[config.mk]
export PLATFORM = asap7
export DESIGN_NAME = sobel_magnitude_ctrl
export DESIGN_NICKNAME = d
export VERILOG_FILES = /design/src/rtl/sobel_magnitude_ctrl.sv
export SDC_FILE = /design/constraint.sdc
export NUM_CORES = 1
export LEC_CHECK = 0
export BUFFER_PORTS_ARGS = -buffer_cell BUFx2_ASAP7_75t_R
export CAP_MARGIN = 20
export CORE_AREA = 3 3 20.1 20.3
export CORNER = BC
export DETAILED_ROUTE_END_ITERATION = 6
export DIE_AREA = 0 0 23.1 23.3
export PLACE_DENSITY = 0.74
export RECOVER_POWER = 100
export SLEW_MARGIN = 20
export SYNTH_ARGS = -nofsm -noshare
export SYNTH_HDL_FRONTEND = slang
export SYNTH_SLANG_ARGS = --single-unit
[constraint.sdc]
# times in ps, capacitances in fF
create_clock -name clk -period 870 [get_ports clk]
set_input_delay 130.5 -clock clk [delete_from_list [all_inputs] [get_ports clk]]
set_output_delay 130.5 -clock clk [all_outputs]
set_load 1 [all_outputs]
[src/rtl/sobel_magnitude_ctrl.sv]
// Sobel edge magnitude controller.
// Takes a signed gradient pair (gx, gy), squares both magnitudes with two
// bit-serial shift-add squarers, bypasses the trivial sums (zero and
// saturated), and otherwise hands the sum to an external square-root unit
// over a start/done handshake.
// The 8-bit result goes out on a valid/ready handshake.
// Optional build macro: MAG_TIMEOUT_EN adds a watchdog on the sqrt wait.
// When the watchdog fires, the block returns a saturated result and raises
// mag_err.
module sobel_magnitude_ctrl #(
  parameter int IN_W           = 11,
  parameter int MAG_W          = 8,
  parameter int SQ_W           = 20,
  parameter int TIMEOUT_CYCLES = 64
) (
  input  logic             clk,
  input  logic             reset_n,
  input  logic             in_valid,
  output logic             in_ready,
  input  logic [IN_W-1:0]  gx,
  input  logic [IN_W-1:0]  gy,
  output logic             sqrt_start,
  output logic [SQ_W-1:0]  sqrt_data,
  input  logic [MAG_W-1:0] sqrt_answer,
  input  logic             sqrt_done,
  output logic             mag_valid,
  input  logic             mag_ready,
  output logic [MAG_W-1:0] mag_out,
  output logic             mag_err
);

  localparam int PROD_W = 2 * IN_W - 1;  // |g|^2 of an IN_W-bit signed value
  localparam int SUM_W  = 2 * IN_W;      // sum of two squares, never overflows
  localparam int CNT_W  = $clog2(IN_W);
  localparam logic [SUM_W-1:0] SAT_SUM = SUM_W'((2**MAG_W - 1) * (2**MAG_W - 1));
  localparam logic [MAG_W-1:0] MAG_MAX = '1;

  // The watchdog needs room for at least one wait cycle before it fires.
  if (TIMEOUT_CYCLES < 2) begin : g_bad_timeout
    $error("TIMEOUT_CYCLES must be at least 2");
  end

  typedef enum logic [2:0] {
    ST_IDLE,
    ST_SQUARE,
    ST_SUM,
    ST_SQRT_WAIT,
    ST_OUT
  } state_t;

  state_t             state_q, state_d;
  logic [IN_W-1:0]    mplier_x_q, mplier_x_d, mplier_y_q, mplier_y_d;
  logic [PROD_W-1:0]  mcand_x_q, mcand_x_d, mcand_y_q, mcand_y_d;
  logic [PROD_W-1:0]  acc_x_q, acc_x_d, acc_y_q, acc_y_d;
  logic [CNT_W-1:0]   bit_cnt_q, bit_cnt_d;
  logic               sqrt_start_q, sqrt_start_d;
  logic [SQ_W-1:0]    sqrt_data_q, sqrt_data_d;
  logic [MAG_W-1:0]   mag_out_q, mag_out_d;
  logic               mag_err_q, mag_err_d;
  logic               in_ready_q, in_ready_d;
  logic               done_prev_q, done_prev_d;
  logic [SUM_W-1:0]   sum_w;
  logic               done_rise;
`ifdef MAG_TIMEOUT_EN
  localparam int WAIT_W = $clog2(TIMEOUT_CYCLES);
  logic [WAIT_W-1:0]  wait_cnt_q, wait_cnt_d;
`endif

  // Two's-complement magnitude; the most negative input maps to 2^(IN_W-1).
  function automatic logic [IN_W-1:0] abs_val(input logic [IN_W-1:0] v);
    return v[IN_W-1] ? (~v + IN_W'(1)) : v;
  endfunction

  assign sum_w     = SUM_W'(acc_x_q) + SUM_W'(acc_y_q);
  assign done_rise = sqrt_done & ~done_prev_q;

  // Next-state and datapath updates for the whole pair lifecycle.
  always_comb begin
    // NOTE: every variable gets its hold value first so no path infers a latch.
    state_d      = state_q;
    mplier_x_d   = mplier_x_q;
    mplier_y_d   = mplier_y_q;
    mcand_x_d    = mcand_x_q;
    mcand_y_d    = mcand_y_q;
    acc_x_d      = acc_x_q;
    acc_y_d      = acc_y_q;
    bit_cnt_d    = bit_cnt_q;
    sqrt_start_d = sqrt_start_q;
    sqrt_data_d  = sqrt_data_q;
    mag_out_d    = mag_out_q;
    mag_err_d    = mag_err_q;
    done_prev_d  = sqrt_done;  // tracked in every state so a stale high done is never an edge
`ifdef MAG_TIMEOUT_EN
    wait_cnt_d   = wait_cnt_q;
`endif

    case (state_q)
      ST_IDLE: begin
        if (in_valid && in_ready_q) begin
          mplier_x_d = abs_val(gx);
          mplier_y_d = abs_val(gy);
          mcand_x_d  = PROD_W'(abs_val(gx));
          mcand_y_d  = PROD_W'(abs_val(gy));
          acc_x_d    = '0;
          acc_y_d    = '0;
          bit_cnt_d  = '0;
          state_d    = ST_SQUARE;
        end
      end

      ST_SQUARE: begin
        // One multiplier bit per cycle: add the shifted multiplicand when set.
        if (mplier_x_q[0]) acc_x_d = acc_x_q + mcand_x_q;
        if (mplier_y_q[0]) acc_y_d = acc_y_q + mcand_y_q;
        mcand_x_d  = mcand_x_q << 1;
        mcand_y_d  = mcand_y_q << 1;
        mplier_x_d = mplier_x_q >> 1;
        mplier_y_d = mplier_y_q >> 1;
        if (bit_cnt_q == CNT_W'(IN_W - 1)) begin
          state_d = ST_SUM;
        end else begin
          bit_cnt_d = bit_cnt_q + CNT_W'(1);
        end
      end

      ST_SUM: begin
        if (sum_w == '0) begin
          mag_out_d = '0;
          state_d   = ST_OUT;
        end else if (sum_w >= SAT_SUM) begin
          mag_out_d = MAG_MAX;
          state_d   = ST_OUT;
        end else begin
          sqrt_data_d  = sum_w[SQ_W-1:0];
          sqrt_start_d = 1'b1;
`ifdef MAG_TIMEOUT_EN
          wait_cnt_d   = '0;
`endif
          state_d      = ST_SQRT_WAIT;
        end
      end

      ST_SQRT_WAIT: begin
        if (done_rise) begin
          mag_out_d    = sqrt_answer;
          sqrt_start_d = 1'b0;
          state_d      = ST_OUT;
        end
`ifdef MAG_TIMEOUT_EN
        else if (wait_cnt_q == WAIT_W'(TIMEOUT_CYCLES - 1)) begin
          mag_out_d    = MAG_MAX;
          mag_err_d    = 1'b1;
          sqrt_start_d = 1'b0;
          state_d      = ST_OUT;
        end else begin
          wait_cnt_d = wait_cnt_q + WAIT_W'(1);
        end
`endif
      end

      ST_OUT: begin
        if (mag_ready) begin
          mag_err_d = 1'b0;
          state_d   = ST_IDLE;
        end
      end

      default: state_d = ST_IDLE;
    endcase

    // Registered so in_ready stays low while reset is held.
    in_ready_d = (state_d == ST_IDLE);
  end

  // State and datapath registers; reset aborts any pair in flight.
  always_ff @(posedge clk or negedge reset_n) begin
    if (!reset_n) begin
      state_q      <= ST_IDLE;
      mplier_x_q   <= '0;
      mplier_y_q   <= '0;
      mcand_x_q    <= '0;
      mcand_y_q    <= '0;
      acc_x_q      <= '0;
      acc_y_q      <= '0;
      bit_cnt_q    <= '0;
      sqrt_start_q <= 1'b0;
      sqrt_data_q  <= '0;
      mag_out_q    <= '0;
      mag_err_q    <= 1'b0;
      in_ready_q   <= 1'b0;
      done_prev_q  <= 1'b0;
`ifdef MAG_TIMEOUT_EN
      wait_cnt_q   <= '0;
`endif
    end else begin
      // NOTE: non-blocking updates so every flop samples pre-edge values.
      state_q      <= state_d;
      mplier_x_q   <= mplier_x_d;
      mplier_y_q   <= mplier_y_d;
      mcand_x_q    <= mcand_x_d;
      mcand_y_q    <= mcand_y_d;
      acc_x_q      <= acc_x_d;
      acc_y_q      <= acc_y_d;
      bit_cnt_q    <= bit_cnt_d;
      sqrt_start_q <= sqrt_start_d;
      sqrt_data_q  <= sqrt_data_d;
      mag_out_q    <= mag_out_d;
      mag_err_q    <= mag_err_d;
      in_ready_q   <= in_ready_d;
      done_prev_q  <= done_prev_d;
`ifdef MAG_TIMEOUT_EN
      wait_cnt_q   <= wait_cnt_d;
`endif
    end
  end

  assign in_ready   = in_ready_q;
  assign sqrt_start = sqrt_start_q;
  assign sqrt_data  = sqrt_data_q;
  assign mag_valid  = (state_q == ST_OUT);
  assign mag_out    = mag_out_q;
  assign mag_err    = mag_err_q;

endmodule

==> summary by stage, run 1 <==
Route
The detailed router finished its first iteration with 285 violations. The M3 routed wirelength is 1420 µm. The count of TritonRoute iterations in the first routing pass is 4. The DRC violation count after routing is 0. Dividing the detail-routed via count by the number of cells gives around 7.3. The sum of routed wire segments on M2 is 1180 µm. The routed design has 2910 µm of wire. The routed wire length per instance is 2.03 µm. The detail route stage leaves a number of antenna-violating nets equal to 0. Routed signal wires occupy layers up through M5. The number of vias in the routed layout is 10493. The wire length on M4 is 235 µm.

Synthesis
Summing the areas of all xor and xnor instances in the mapped netlist gives approximately an eighth of the synthesized area. Summing the areas of all compound-gate instances in the mapped netlist gives approximately a fifth of the synthesized area. Yosys attributes the largest share of cell area to DFFASRHQNx1_ASAP7_75t_R, XNOR2x2_ASAP7_75t_R, XOR2x2_ASAP7_75t_R.

Counting distinct cell types in the post-synthesis netlist gives 46. The most common cell in the synthesized netlist is DFFASRHQNx1_ASAP7_75t_R. The largest area contributor in the netlist is DFFASRHQNx1_ASAP7_75t_R.

Synthesis handed over a netlist of 1154 instances. A synthesized cell averages 0.136 µm². Sorting the synthesized cells by how often they occur yields DFFASRHQNx1_ASAP7_75t_R, INVx1_ASAP7_75t_R, OR3x1_ASAP7_75t_R, NAND2x1_ASAP7_75t_R, BUFx2_ASAP7_75t_R. By area, the combinational part of the netlist is dominated by simple AND/OR/NAND/NOR gates.

The post-synthesis async set-or-reset flop share is 100%. The post-synthesis sequential area ratio is 34.7%. The number of synthesized register bits is roughly 140. The adder and majority gate portion of the synthesized area is 4.57%. The main flop type after synthesis is DFFASRHQNx1_ASAP7_75t_R.

The share of the synthesized area in the top cell type is 34.7%. For this run, the number of Yosys warnings is 1. The area of the mapped netlist is 157 µm². The share of synthesized cell area in and, or, nand and nor gates is 20.3%.

STA
The final clock period utilization by the worst path is 54.8%. The number of hold violations in the final report is 0. The count of final setup violators is 0. After routing, the total negative slack on setup checks comes to 0 ps. The fmax is 2100 MHz.

The count of final max-slew check failures is 0. The worst max-slew margin expressed relative to the limit is 15.2%. The transition time at the pin with the least slew margin is 271 ps. The final critical path time including I/O delays and setup is 477 ps. The setup slack after layout is 393 ps.

Setup repair after global routing left no endpoint under its margin. The maximum clock skew at final layout is 8.72 ps.

Power and ir drop
The power density normalized to cell area is between 10000 and 15000 nW/µm². Summed over all cells, the static leakage comes to about 96 nW. VDD sags by at most approximately 4200 µV.

Global routing
Entering global routing, the biggest net connects between 70 and 80 pins. The via count of the first global-routing pass is 9492. The combined global-route utilization of all metal layers is 6.46%.

The global-route wire length before repair is 4650 µm. The overflow left after global routing is 0.

Finish
The register area is 54.6 µm². The post-layout utilization of the core is 59.1%. Compared with the post-synthesis result, the final layout area differs by 8.95%. The multi-input combinational cells in the finished layout cover a total of 89.9 µm². The net count of the finished layout is 1335. The fraction of layout instances using a drive strength above 1 is 36.7%. The filler cells instantiated in the layout total 1521. The number of antenna diodes in the final layout is 0.

Clock network
Clock latency on the worst-skew pair, taken at its later pin, is 67 ps. The count of H-tree levels built during CTS is 4. The TritonCTS sink count is between 100 and 150. The count of cells resized by post-cts repair is 0. The number of buffers between clock root and the deepest sink is 2.

The number of buffers inserted for hold repair after clock tree synthesis is 0. The total setup buffers inserted after CTS is 0. In this run the clock root is driven by a BUFx4_ASAP7_75t_R. The clock transition time at the flip-flop clock pins of the worst setup and hold paths is 13 ps. The number of buffers inserted during clock tree synthesis is 17.

The TritonCTS clock tree is built.

Worst setup path
The required time of the critical path is 922 ps. The type of the setup path with the least slack is reg -> reg. The worst setup path is captured at a register. The maximum fanout along the worst path is 37. The capturing element of the worst setup path is sqrt_data[2]$_DFFE_PN0P_. In this run the critical register-to-register path is launched from acc_y_q[1]$_DFFE_PN0P_. Across all register-to-register paths, the minimum setup slack is 393 ps. The depth of the worst register-to-register path is 13. The critical path starts at acc_y_q[1]$_DFFE_PN0P_. The endpoint arrival time on the critical path is 528 ps.

The kind of launch point of the worst setup path is a register. In this run the critical register-to-register path is captured at sqrt_data[2]$_DFFE_PN0P_.

Floorplanning
In this run the count of I/O pins placed on the die edge is 67. The area of the die is 538 µm². The number of placement rows is 63. Measured along the y axis, the die boundary spans 23.3 µm. For this configuration, the core starts out at a cell density of 54.2%.

The floorplan step defined a core boundary enclosing 290 µm². Measured along the x axis, the die boundary spans 23.1 µm.

Job
Across the run, the number of max-cap violations was 0.

Outcome
The run finished with clean final reports.

Placed design
The total of buffers placed on input and output ports is 65. The post-place setup slack is 401 ps. After legalization and detailed placement, the total HPWL measured 2200 µm.

Routability-driven placement finished with a final weighted congestion of approximately 0.53.

Min path
In this run the most critical hold path is launched from mplier_x_q[10]$_DFFE_PN0P_. The tightest min-delay check is of the reg -> reg type.
worst max-delay path: stages, from the launching register on:
cell and delay, ps:
DFFASRHQNx1_ASAP7_75t_R 58, INVx1_ASAP7_75t_R 22, FAx1_ASAP7_75t_R 27, MAJx2_ASAP7_75t_R 26
MAJx2_ASAP7_75t_R 23, OA211x2_ASAP7_75t_R 29, OA21x2_ASAP7_75t_R 23, OA211x2_ASAP7_75t_R 24
XNOR2x1_ASAP7_75t_R 15, OR4x1_ASAP7_75t_R 23, OR4x1_ASAP7_75t_R 32, OR3x1_ASAP7_75t_R 99
NAND2x1_ASAP7_75t_R 30, OA21x2_ASAP7_75t_R 19
worst min-delay path by stage:
| stage | end | slack [ps] | cells after the start |
|---|---|---|---|
| global route | mplier_x_q[10]$_DFFE_PN0P_ | 39 | 1 |
| detailed placement | mplier_x_q[10]$_DFFE_PN0P_ | 38 | 1 |
| global placement | mplier_y_q[10]$_DFFE_PN0P_ | 37 | 1 |
| finish | mplier_x_q[10]$_DFFE_PN0P_ | 38 | 1 |
| CTS | mplier_x_q[10]$_DFFE_PN0P_ | 38 | 1 |
| floorplan | mplier_x_q[10]$_DFFE_PN0P_ | 36 | 1 |
cell type report:
class,count,share of cell area (%)
Tap cell,126,2.14
Inverter,121,3.09
Clock buffer,20,2.30
Timing Repair Buffer,70,2.98
Sequential cell,144,31.8
Tie cell,145,3.70
Multi-Input combinational cell,794,52.4
Clock inverter,12,1.53
stage by stage:
step	instances	power, mW	instance area, µm²	hold slack (ps)
after floorplan	1297	1.43	164	36.3
after global placement	1399	1.50	165	37.5
after detailed placement	1400	1.51	165	37.7
after CTS	1432	1.77	172	37.9
after global routing	1432	1.83	172	39.3
final	1432	1.76	172	37.9
cells in the final DEF, fill, tap and decap left out, types with 5 or more instances in the layout:
cell	count
TIEHIx1_ASAP7_75t_R	144
AO21x1_ASAP7_75t_R	48
OR4x1_ASAP7_75t_R	12
BUFx2_ASAP7_75t_R	69
DFFASRHQNx1_ASAP7_75t_R	144
OA211x2_ASAP7_75t_R	45
AO22x1_ASAP7_75t_R	8
OA22x2_ASAP7_75t_R	9
BUFx10_ASAP7_75t_R	16
AOI211x1_ASAP7_75t_R	6
OA21x2_ASAP7_75t_R	53
OAI22x1_ASAP7_75t_R	15
INVx1_ASAP7_75t_R	120
FAx1_ASAP7_75t_R	7
AO32x1_ASAP7_75t_R	5
XOR2x2_ASAP7_75t_R	56
INVx5_ASAP7_75t_R	6
NAND2x1_ASAP7_75t_R	85
NOR2x1_ASAP7_75t_R	17
OR2x2_ASAP7_75t_R	49
MAJx2_ASAP7_75t_R	44
OAI21x1_ASAP7_75t_R	51
AND4x1_ASAP7_75t_R	17
XNOR2x2_ASAP7_75t_R	62
OR3x1_ASAP7_75t_R	94
AND3x1_ASAP7_75t_R	32
AO21x2_ASAP7_75t_R	7
AND2x2_ASAP7_75t_R	39
logic make-up after synthesis:
family | Yosys count
buffers and inverters | 214
AOI/OAI and AO/OA | 266
other | 2
adders and majority gates | 51
DFF | 144
xor gates and xnor gates | 121
and+or+nand+nor | 356
sequential cells by signal, summed over array words and instances (netlist names):
name / flops
acc_y_q: 21
sqrt_data: 20
mcand_y_q: 21
mplier_x_q: 11
done_prev_q: 1
sqrt_start: 1
bit_cnt_q: 4
mplier_y_q: 11
in_ready: 1
mcand_x_q: 21
mag_out: 8
state_q: 3
acc_x_q: 21
routing by layer:
| layer | vias to the layer above | track usage (%) |
|---|---|---|
| M2 | 5914 | 15.1 |
| M3 | 502 | 12.9 |
| M5 | 0 | 1.51 |
| M4 | 60 | 1.74 |
| M6 | 0 | 0 |
| M1 | 4017 | - |
| M7 | - | 0 |
where the power goes:
group	switching (mW)	internal [mW]
combinational	0.465	0.528
clock	0.120	0.139
sequential	0.164	0.348
total	0.749	1.02
No activity file was read; power rests on OpenSTA's default activity.
==> inputs of run 2 (changes only) <==
==> constraint.sdc (replaced) <==
# times in ps, capacitances in fF
create_clock -name clk -period 490 [get_ports clk]
set_input_delay 73.5 -clock clk [delete_from_list [all_inputs] [get_ports clk]]
set_output_delay 73.5 -clock clk [all_outputs]
set_load 1 [all_outputs]
==> summary by stage, run 2 (synthesis gave the netlist of run 1 again) <==
Outcome
Outcome: completed (unchanged).

Global routing
The overflow left after global routing is 0 (unchanged). The combined global-route utilization of all metal layers is 6.43% (was 6.46%). The via count of the first global-routing pass came to 9316 (was 9492). The pin count of the biggest net entering global routing is 52 (was 72). The global-route wire length before repair is 4630 µm (was 4650 µm).

Worst setup path
Worst path cell trace: INVx1 > FAx1 > MAJx2 > MAJx2 > OA211x2 > OA21x2 > OA211x2 > XNOR2x1 > OR4x1 > OR4x1 > OR3x1 > BUFx6f > NAND2x1 > OA21x2 (was INVx1 > FAx1 > MAJx2 > MAJx2 > OA211x2 > OA21x2 > OA211x2 > XNOR2x1 > OR4x1 > OR4x1 > OR3x1 > NAND2x1 > OA21x2). The destination of the worst register-to-register timing path is sqrt_data[14]$_DFFE_PN0P_ (was sqrt_data[2]$_DFFE_PN0P_). The cell type of the slowest stage on the worst timing path is DFFASRHQNx1_ASAP7_75t_R (was OR3x1_ASAP7_75t_R).

The kind of launch point of the worst setup path is a register (unchanged). The source of the worst register-to-register timing path is acc_y_q[1]$_DFFE_PN0P_ (unchanged). The flop-to-flop setup slack is 46 ps (was 393 ps). The depth of the worst register-to-register path came to 14 (was 13). The maximum fanout along the worst path was 25 (was 37). The endpoint arrival time on the critical path is 491 ps (was 528 ps). The largest stage delay on the critical path is 57 ps (was 99 ps). The buffers plus inverters on the worst setup path is 2 (was 1). The critical path capture point type was a register (unchanged). The required time of the critical path is 538 ps (was 922 ps). The type of the setup path with the least slack is reg -> reg (unchanged). The gate family responsible for the most delay along the worst path is simple AND/OR/NAND/NOR gates (unchanged).

STA
RSZ-0062 raised after global routing: no (unchanged). The setup slack after layout was 46.4 ps (was 393 ps). The number of hold violations in the final report is 0 (unchanged). The worst max-slew margin expressed relative to the limit came to 33.8% (was 15.2%). The smallest hold slack is 11.5 ps (was 37.9 ps). The count of final setup violators is 0 (unchanged). The final clock period utilization by the worst path is 90.5% (was 54.8%).

The setup TNS is 0 ps (unchanged). The maximum clock skew at final layout was 4.53 ps (was 8.72 ps). The fmax is 2250 MHz (was 2100 MHz).

The count of final max-slew check failures is 0 (unchanged). The transition time at the pin with the least slew margin is 212 ps (was 271 ps). The final critical path time including I/O delays and setup is 444 ps (was 477 ps).

Finish
The number of antenna cells inserted was 0 (unchanged). Commonest non-fill, non-tap cells in the layout: DFFASRHQNx1_ASAP7_75t_R, TIEHIx1_ASAP7_75t_R, INVx1_ASAP7_75t_R (unchanged). The number of fillers in the final layout came to 1506 (was 1521).

The count of nets after finishing was 1341 (was 1335). The layout-stage area growth over the synthesis result is 8.91% (was 8.95%). The fraction of layout instances using a drive strength above 1 is 37.0% (was 36.7%).

Placed design
The post-place setup slack was 53.5 ps (was 401 ps). The total of buffers placed on input and output ports is 65 (unchanged). The final RePlAce weighted congestion is 0.554 (was 0.534).

The half-perimeter wire length after placement is 2240 µm (was 2200 µm).

Route
The number of nets still failing antenna checks after routing came to 0 (unchanged). The count of TritonRoute iterations in the first routing pass is 4 (unchanged). The DRC violation count after routing is 0 (unchanged).

The detailed-route wire length is 2900 µm (was 2910 µm). The routed wire length per instance was 2.02 µm (was 2.03 µm). The number of vias in the routed layout is 10484 (was 10493). The number of DRC violations after detailed-routing iteration 0 is 197 (was 285). The average via count per standard cell was 7.29 (was 7.33).

Min path
The hold path endpoint is done_prev_q$_DFF_PN0_ (was mplier_x_q[10]$_DFFE_PN0P_). The classification of the worst-slack hold path is in -> reg (was reg -> reg). The hold-critical path depth was 1 (unchanged). The startpoint of the most critical hold path is sqrt_done (was mplier_x_q[10]$_DFFE_PN0P_).

Clock network
The count of H-tree levels built during CTS is 4 (unchanged). The clock tree root driver cell is BUFx4_ASAP7_75t_R (unchanged). The TritonCTS clock tree is built (unchanged). The TritonCTS sink count was 144 (unchanged). The clock transition time at the flip-flop clock pins of the worst setup and hold paths was 13 ps (about the same). The total setup buffers inserted after CTS was 0 (unchanged). The number of buffers inserted during clock tree synthesis is 17 (unchanged).

The source-to-sink clock delay at the later pin of the worst-skew pair came to 64 ps (was 67 ps). The number of buffers between clock root and the deepest sink was 2 (unchanged). The number of buffers inserted for hold repair after clock tree synthesis is 0 (unchanged).

The count of cells resized by post-cts repair is 0 (unchanged).

Floorplanning
The placeable core area is 290 µm² (unchanged). The die width is 23.1 µm (unchanged). The area of the die is 538 µm² (unchanged).

The number of top-level pins was 67 (unchanged). The number of placement rows is 63 (unchanged). The die extent in y is 23.3 µm (unchanged). The effective utilization at floorplan was 54.2% (unchanged).

Job
The number of max-cap violations is 0 (unchanged).

Power and ir drop
The final total power is 3.12 mW (was 1.76 mW). The cell leakage power is 96.7 nW (was 96.2 nW). The power density normalized to cell area is 18200 nW/µm² (was 10300 nW/µm²).

The worst supply voltage drop on vdd was 8420 µV (was 4180 µV).
==> run 2: changes by cell type in the layout (fill, tap and decap cells not counted), sizes merged <==
cell	change
BUF	+7
CKINVDC	-2
INV	+1
==> run 2: worst max path at each step <==
stage	from	end	slack [ps]	cells after the start
2_1_floorplan	acc_y_q[0]$_DFFE_PN0P_	acc_y_q[20]$_DFFE_PN0P_	67	17
3_3_place_gp	mcand_y_q[0]$_DFFE_PN0P_	acc_y_q[20]$_DFFE_PN0P_	58	16
3_5_place_dp	mcand_y_q[0]$_DFFE_PN0P_	acc_y_q[20]$_DFFE_PN0P_	54	16
4_1_cts	mcand_y_q[0]$_DFFE_PN0P_	acc_y_q[20]$_DFFE_PN0P_	50	16
5_1_grt	mcand_y_q[0]$_DFFE_PN0P_	acc_y_q[20]$_DFFE_PN0P_	37	16
6_report	acc_y_q[1]$_DFFE_PN0P_	sqrt_data[14]$_DFFE_PN0P_	46	14
==> run 2: where the power goes <==
group          switching (mW)  internal [mW]  leakage (nW)
clock network           0.197          0.240          4.63
registers               0.279          0.619          15.5
logic                   0.846          0.936          76.6
==> run 2: final cells by class <==
| cell class | instances | area (µm²) | share of cell area (%) |
|---|---|---|---|
| Clock buffer | 21 | 3.97 | 2.31 |
| Clock inverter | 11 | 1.98 | 1.16 |
| Inverter | 121 | 5.31 | 3.09 |
| Multi-Input combinational cell | 794 | 89.9 | 52.4 |
| Sequential cell | 144 | 54.6 | 31.8 |
| Tap cell | 126 | 3.67 | 2.14 |
| Tie cell | 145 | 6.34 | 3.70 |
| Timing Repair Buffer | 76 | 5.69 | 3.32 |
==> run 2: layer usage <==
metal,routed length (µm),GRT usage (%),vias up
M1,-,-,4029
M2,1170,15.3,5912
M3,1440,12.8,488
M4,245,1.87,52
M5,49,1.21,3
M6,3,0,0
M7,0,0,-
==> run 2: stage by stage <==
step | utilization [%] | std cells | cell area, µm²
CTS | 59.2 | 1438 | 172
global route | 59.1 | 1438 | 171
global placement | 57.1 | 1405 | 166
floorplan | - | 1297 | 164
finish | 59.1 | 1438 | 171
detailed placement | 57.2 | 1406 | 166
==> run 2: worst register-to-register path, stage delays in order, from the launching register on <==
cell and delay (ps):
DFFASRHQNx1_ASAP7_75t_R 57, INVx1_ASAP7_75t_R 22, FAx1_ASAP7_75t_R 28, MAJx2_ASAP7_75t_R 27
MAJx2_ASAP7_75t_R 23, OA211x2_ASAP7_75t_R 29, OA21x2_ASAP7_75t_R 24, OA211x2_ASAP7_75t_R 25
XNOR2x1_ASAP7_75t_R 16, OR4x1_ASAP7_75t_R 23, OR4x1_ASAP7_75t_R 33, OR3x1_ASAP7_75t_R 53
BUFx6f_ASAP7_75t_R 33, NAND2x1_ASAP7_75t_R 21, OA21x2_ASAP7_75t_R 17
==> inputs of run 3 (changes only) <==
--- a/config.mk
+++ b/config.mk
@@ -7,11 +7,10 @@
 export LEC_CHECK = 0
 export BUFFER_PORTS_ARGS = -buffer_cell BUFx2_ASAP7_75t_R
 export CAP_MARGIN = 20
-export CORE_AREA = 3 3 20.1 20.3
+export CORE_AREA = 3 3 26.1 26.3
 export CORNER = BC
 export DETAILED_ROUTE_END_ITERATION = 6
-export DIE_AREA = 0 0 23.1 23.3
-export PLACE_DENSITY = 0.74
+export DIE_AREA = 0 0 29.1 29.3
 export RECOVER_POWER = 100
 export SLEW_MARGIN = 20
 export SYNTH_ARGS = -nofsm -noshare
==> constraint.sdc (replaced) <==
# times in ps, capacitances in fF
create_clock -name clk -period 415 [get_ports clk]
set_input_delay 62.25 -clock clk [delete_from_list [all_inputs] [get_ports clk]]
set_output_delay 62.25 -clock clk [all_outputs]
set_load 1 [all_outputs]
==> summary by stage, run 3 (synthesis gave the netlist of run 1 again) <==
Worst setup path
The maximum fanout along the worst path was 4 (was 25). The required time of the critical path is 459 ps (was 538 ps). The critical path capture point type is a register (unchanged). The kind of launch point of the worst setup path is a register (unchanged). The endpoint arrival time on the critical path was 459 ps (was 491 ps). The flop-to-flop setup slack is 0.5 ps (was 46 ps). The type of the setup path with the least slack is reg -> reg (unchanged).

Floorplanning
The area of the die came to 853 µm² (was 538 µm²). The effective utilization at floorplan was 29.8% (was 54.2%). The die width came to 29.1 µm (was 23.1 µm). The number of top-level pins is 67 (unchanged). The die extent in y was 29.3 µm (was 23.3 µm). The placeable core area is 529 µm² (was 290 µm²). The number of placement rows is 85 (was 63).

Placed design
The total of buffers placed on input and output ports is 65 (unchanged). The instance area after placement was 169 µm² (was 166 µm²). The half-perimeter wire length after placement is 2490 µm (was 2240 µm). The final RePlAce weighted congestion was 0.573 (was 0.554).

Route
The DRC violation count after routing is 0 (unchanged). The number of nets still failing antenna checks after routing is 0 (unchanged). The number of DRC violations after detailed-routing iteration 0 is 285 (was 197). The number of vias in the routed layout is 10897 (was 10484). The count of TritonRoute iterations in the first routing pass was 4 (unchanged). The average via count per standard cell is 7.23 (was 7.29). The routed wire length per instance is 2.21 µm (was 2.02 µm).

The detailed-route wire length is 3340 µm (was 2900 µm).

Global routing
The overflow left after global routing is 0 (unchanged). The global-route wire length before repair is 5150 µm (was 4630 µm). The combined global-route utilization of all metal layers came to 4.62% (was 6.43%).

The pin count of the biggest net entering global routing is 123 (was 52). The via count of the first global-routing pass is 9642 (was 9316).

STA
The final critical path time including I/O delays and setup is 414 ps (was 444 ps). The smallest hold slack is 8.60 ps (was 11.5 ps). The setup TNS is 0 ps (unchanged). The count of final setup violators is 0 (unchanged).

The worst max-slew margin expressed relative to the limit is 11.1% (was 33.8%). The transition time at the pin with the least slew margin is 285 ps (was 212 ps). The final clock period utilization by the worst path came to 99.9% (was 90.5%).

The fmax is 2410 MHz (was 2250 MHz). The count of final max-slew check failures is 0 (unchanged). The maximum clock skew at final layout was 7.38 ps (was 4.53 ps). The number of hold violations in the final report is 0 (unchanged). RSZ-0062 raised after global routing: yes (was no).

Power and ir drop
The part of the total power dissipated in the clock network is 17.6% (was 14.0%). The switching power share of the total came to 41.0% (was 42.4%). The share of power burned in registers is 25.3% (was 28.8%).

The cell leakage power is 103 nW (was 96.7 nW). The total internal power is 2.34 mW (was 1.79 mW). The worst supply voltage drop on vdd came to 6310 µV (was 8420 µV). The power density normalized to cell area was 22400 nW/µm² (was 18200 nW/µm²). The share of total power in combinational logic is 57.1% (was 57.2%). The net load switching power is 1.62 mW (was 1.32 mW).

Clock network
The source-to-sink clock delay at the later pin of the worst-skew pair is 63 ps (was 64 ps). The clock transition time at the flip-flop clock pins of the worst setup and hold paths is 10 ps (was 13 ps). The TritonCTS sink count was 144 (unchanged). The number of buffers between clock root and the deepest sink was 2 (unchanged).

The TritonCTS clock tree was built (unchanged). The number of buffers inserted during clock tree synthesis is 17 (unchanged). The count of H-tree levels built during CTS is 4 (unchanged). The clock tree root driver cell was BUFx8_ASAP7_75t_R (was BUFx4_ASAP7_75t_R).

Finish
The number of fillers in the final layout is 2411 (was 1506). The fraction of layout instances using a drive strength above 1 is 38.3% (was 37.0%). The final instance area was 176 µm² (was 171 µm²). The layout-stage area growth over the synthesis result is 12.0% (was 8.91%). The count of nets after finishing is 1368 (was 1341).

The post-layout utilization of the core is 33.3% (was 59.1%). Commonest non-fill, non-tap cells in the layout: DFFASRHQNx1_ASAP7_75t_R, TIEHIx1_ASAP7_75t_R, INVx1_ASAP7_75t_R (unchanged). The number of antenna cells inserted is 0 (unchanged).

Job
The number of max-cap violations came to 0 (unchanged).

Min path
The classification of the worst-slack hold path was in -> async (was in -> reg).

Outcome
Outcome: completed (unchanged).
[run 3: cell count changes in the layout (fill, tap and decap cells not counted), sizes merged]
cell     before  now
BUF          97  127
CKINVDC       4    0
[run 3: cell type report]
cell class                      instances  area, µm²  area share (%)
Multi-Input combinational cell        794       90.0            51.0
Sequential cell                       144       54.6            30.9
Timing Repair Buffer                  103       8.15            4.62
Clock buffer                           24       6.50            3.69
Tie cell                              145       6.34            3.60
Inverter                              121       5.31            3.01
Tap cell                              170       4.96            2.81
Clock inverter                          7      0.583           0.331
[run 3: worst paths after layout]
kind                                            start                          to  cells past startpoint
max                            acc_y_q[0]$_DFFE_PN0P_     acc_y_q[20]$_DFFE_PN0P_                     16
min                                           reset_n  mplier_x_q[10]$_DFFE_PN0P_                      1
max reg2reg                    acc_y_q[0]$_DFFE_PN0P_     acc_y_q[20]$_DFFE_PN0P_                     16
min reg2reg                mplier_y_q[10]$_DFFE_PN0P_  mplier_y_q[10]$_DFFE_PN0P_                      1
max in group asynchronous                     reset_n   sqrt_data[19]$_DFFE_PN0P_                      3
min in group clk                            sqrt_done       done_prev_q$_DFF_PN0_                      2
[run 3: metrics by stage]
step / setup slack (ps) / std cells / power [mW]
finish: 0.528 / 1508 / 3.96
global route: -9.18 / 1508 / 4.10
CTS: 0.976 / 1503 / 3.97
detailed placement: 2.76 / 1468 / 3.26
global placement: 6.34 / 1468 / 3.24
floorplan: -0.935 / 1297 / 3.01
[run 3: layer usage]
layer	vias to the layer above	part of all wire, %	track usage (%)	routed length [µm]
M2	6247	43	11.5	1450
M1	4083	-	-	-
M5	0	2.3	1.17	76
M6	0	0	0	0
M4	63	8.3	1.32	277
M7	-	0	0	0
M3	504	46	8.48	1540
[run 3: power by group through the flow]
| stage | Sequential (mW) | Combinational [mW] | Clock (mW) |
|---|---|---|---|
| floorplan | 0.868 | 2.14 | 0 |
| global route | 1.02 | 2.36 | 0.724 |
| finish | 1.00 | 2.26 | 0.699 |
| global placement | 1.01 | 2.23 | 0 |
| detailed placement | 1.01 | 2.25 | 0 |
| CTS | 1.00 | 2.26 | 0.707 |
[run 3: repair_timing]
action	in CTS	in global routing
hold buffers	1	0
setup endpoints to repair	1	13
hold endpoints to repair	1	0
pin swaps	4	6
setup buffers	3	4
gates resized for setup	0	1
gates cloned	0	0
[run 3: worst max-delay path, cell delays in order, from the launching register on]
cell,delay (ps)
DFFASRHQNx1_ASAP7_75t_R,42
OR2x2_ASAP7_75t_R,21
FAx1_ASAP7_75t_R,23
FAx1_ASAP7_75t_R,23
INVx1_ASAP7_75t_R,16
FAx1_ASAP7_75t_R,18
MAJx2_ASAP7_75t_R,25
OA221x2_ASAP7_75t_R,27
OR5x1_ASAP7_75t_R,32
AND3x1_ASAP7_75t_R,17
AO31x2_ASAP7_75t_R,17
OR3x1_ASAP7_75t_R,27
AO21x1_ASAP7_75t_R,19
AO222x2_ASAP7_75t_R,31
XOR2x2_ASAP7_75t_R,26
AND3x1_ASAP7_75t_R,18
AO21x1_ASAP7_75t_R,12
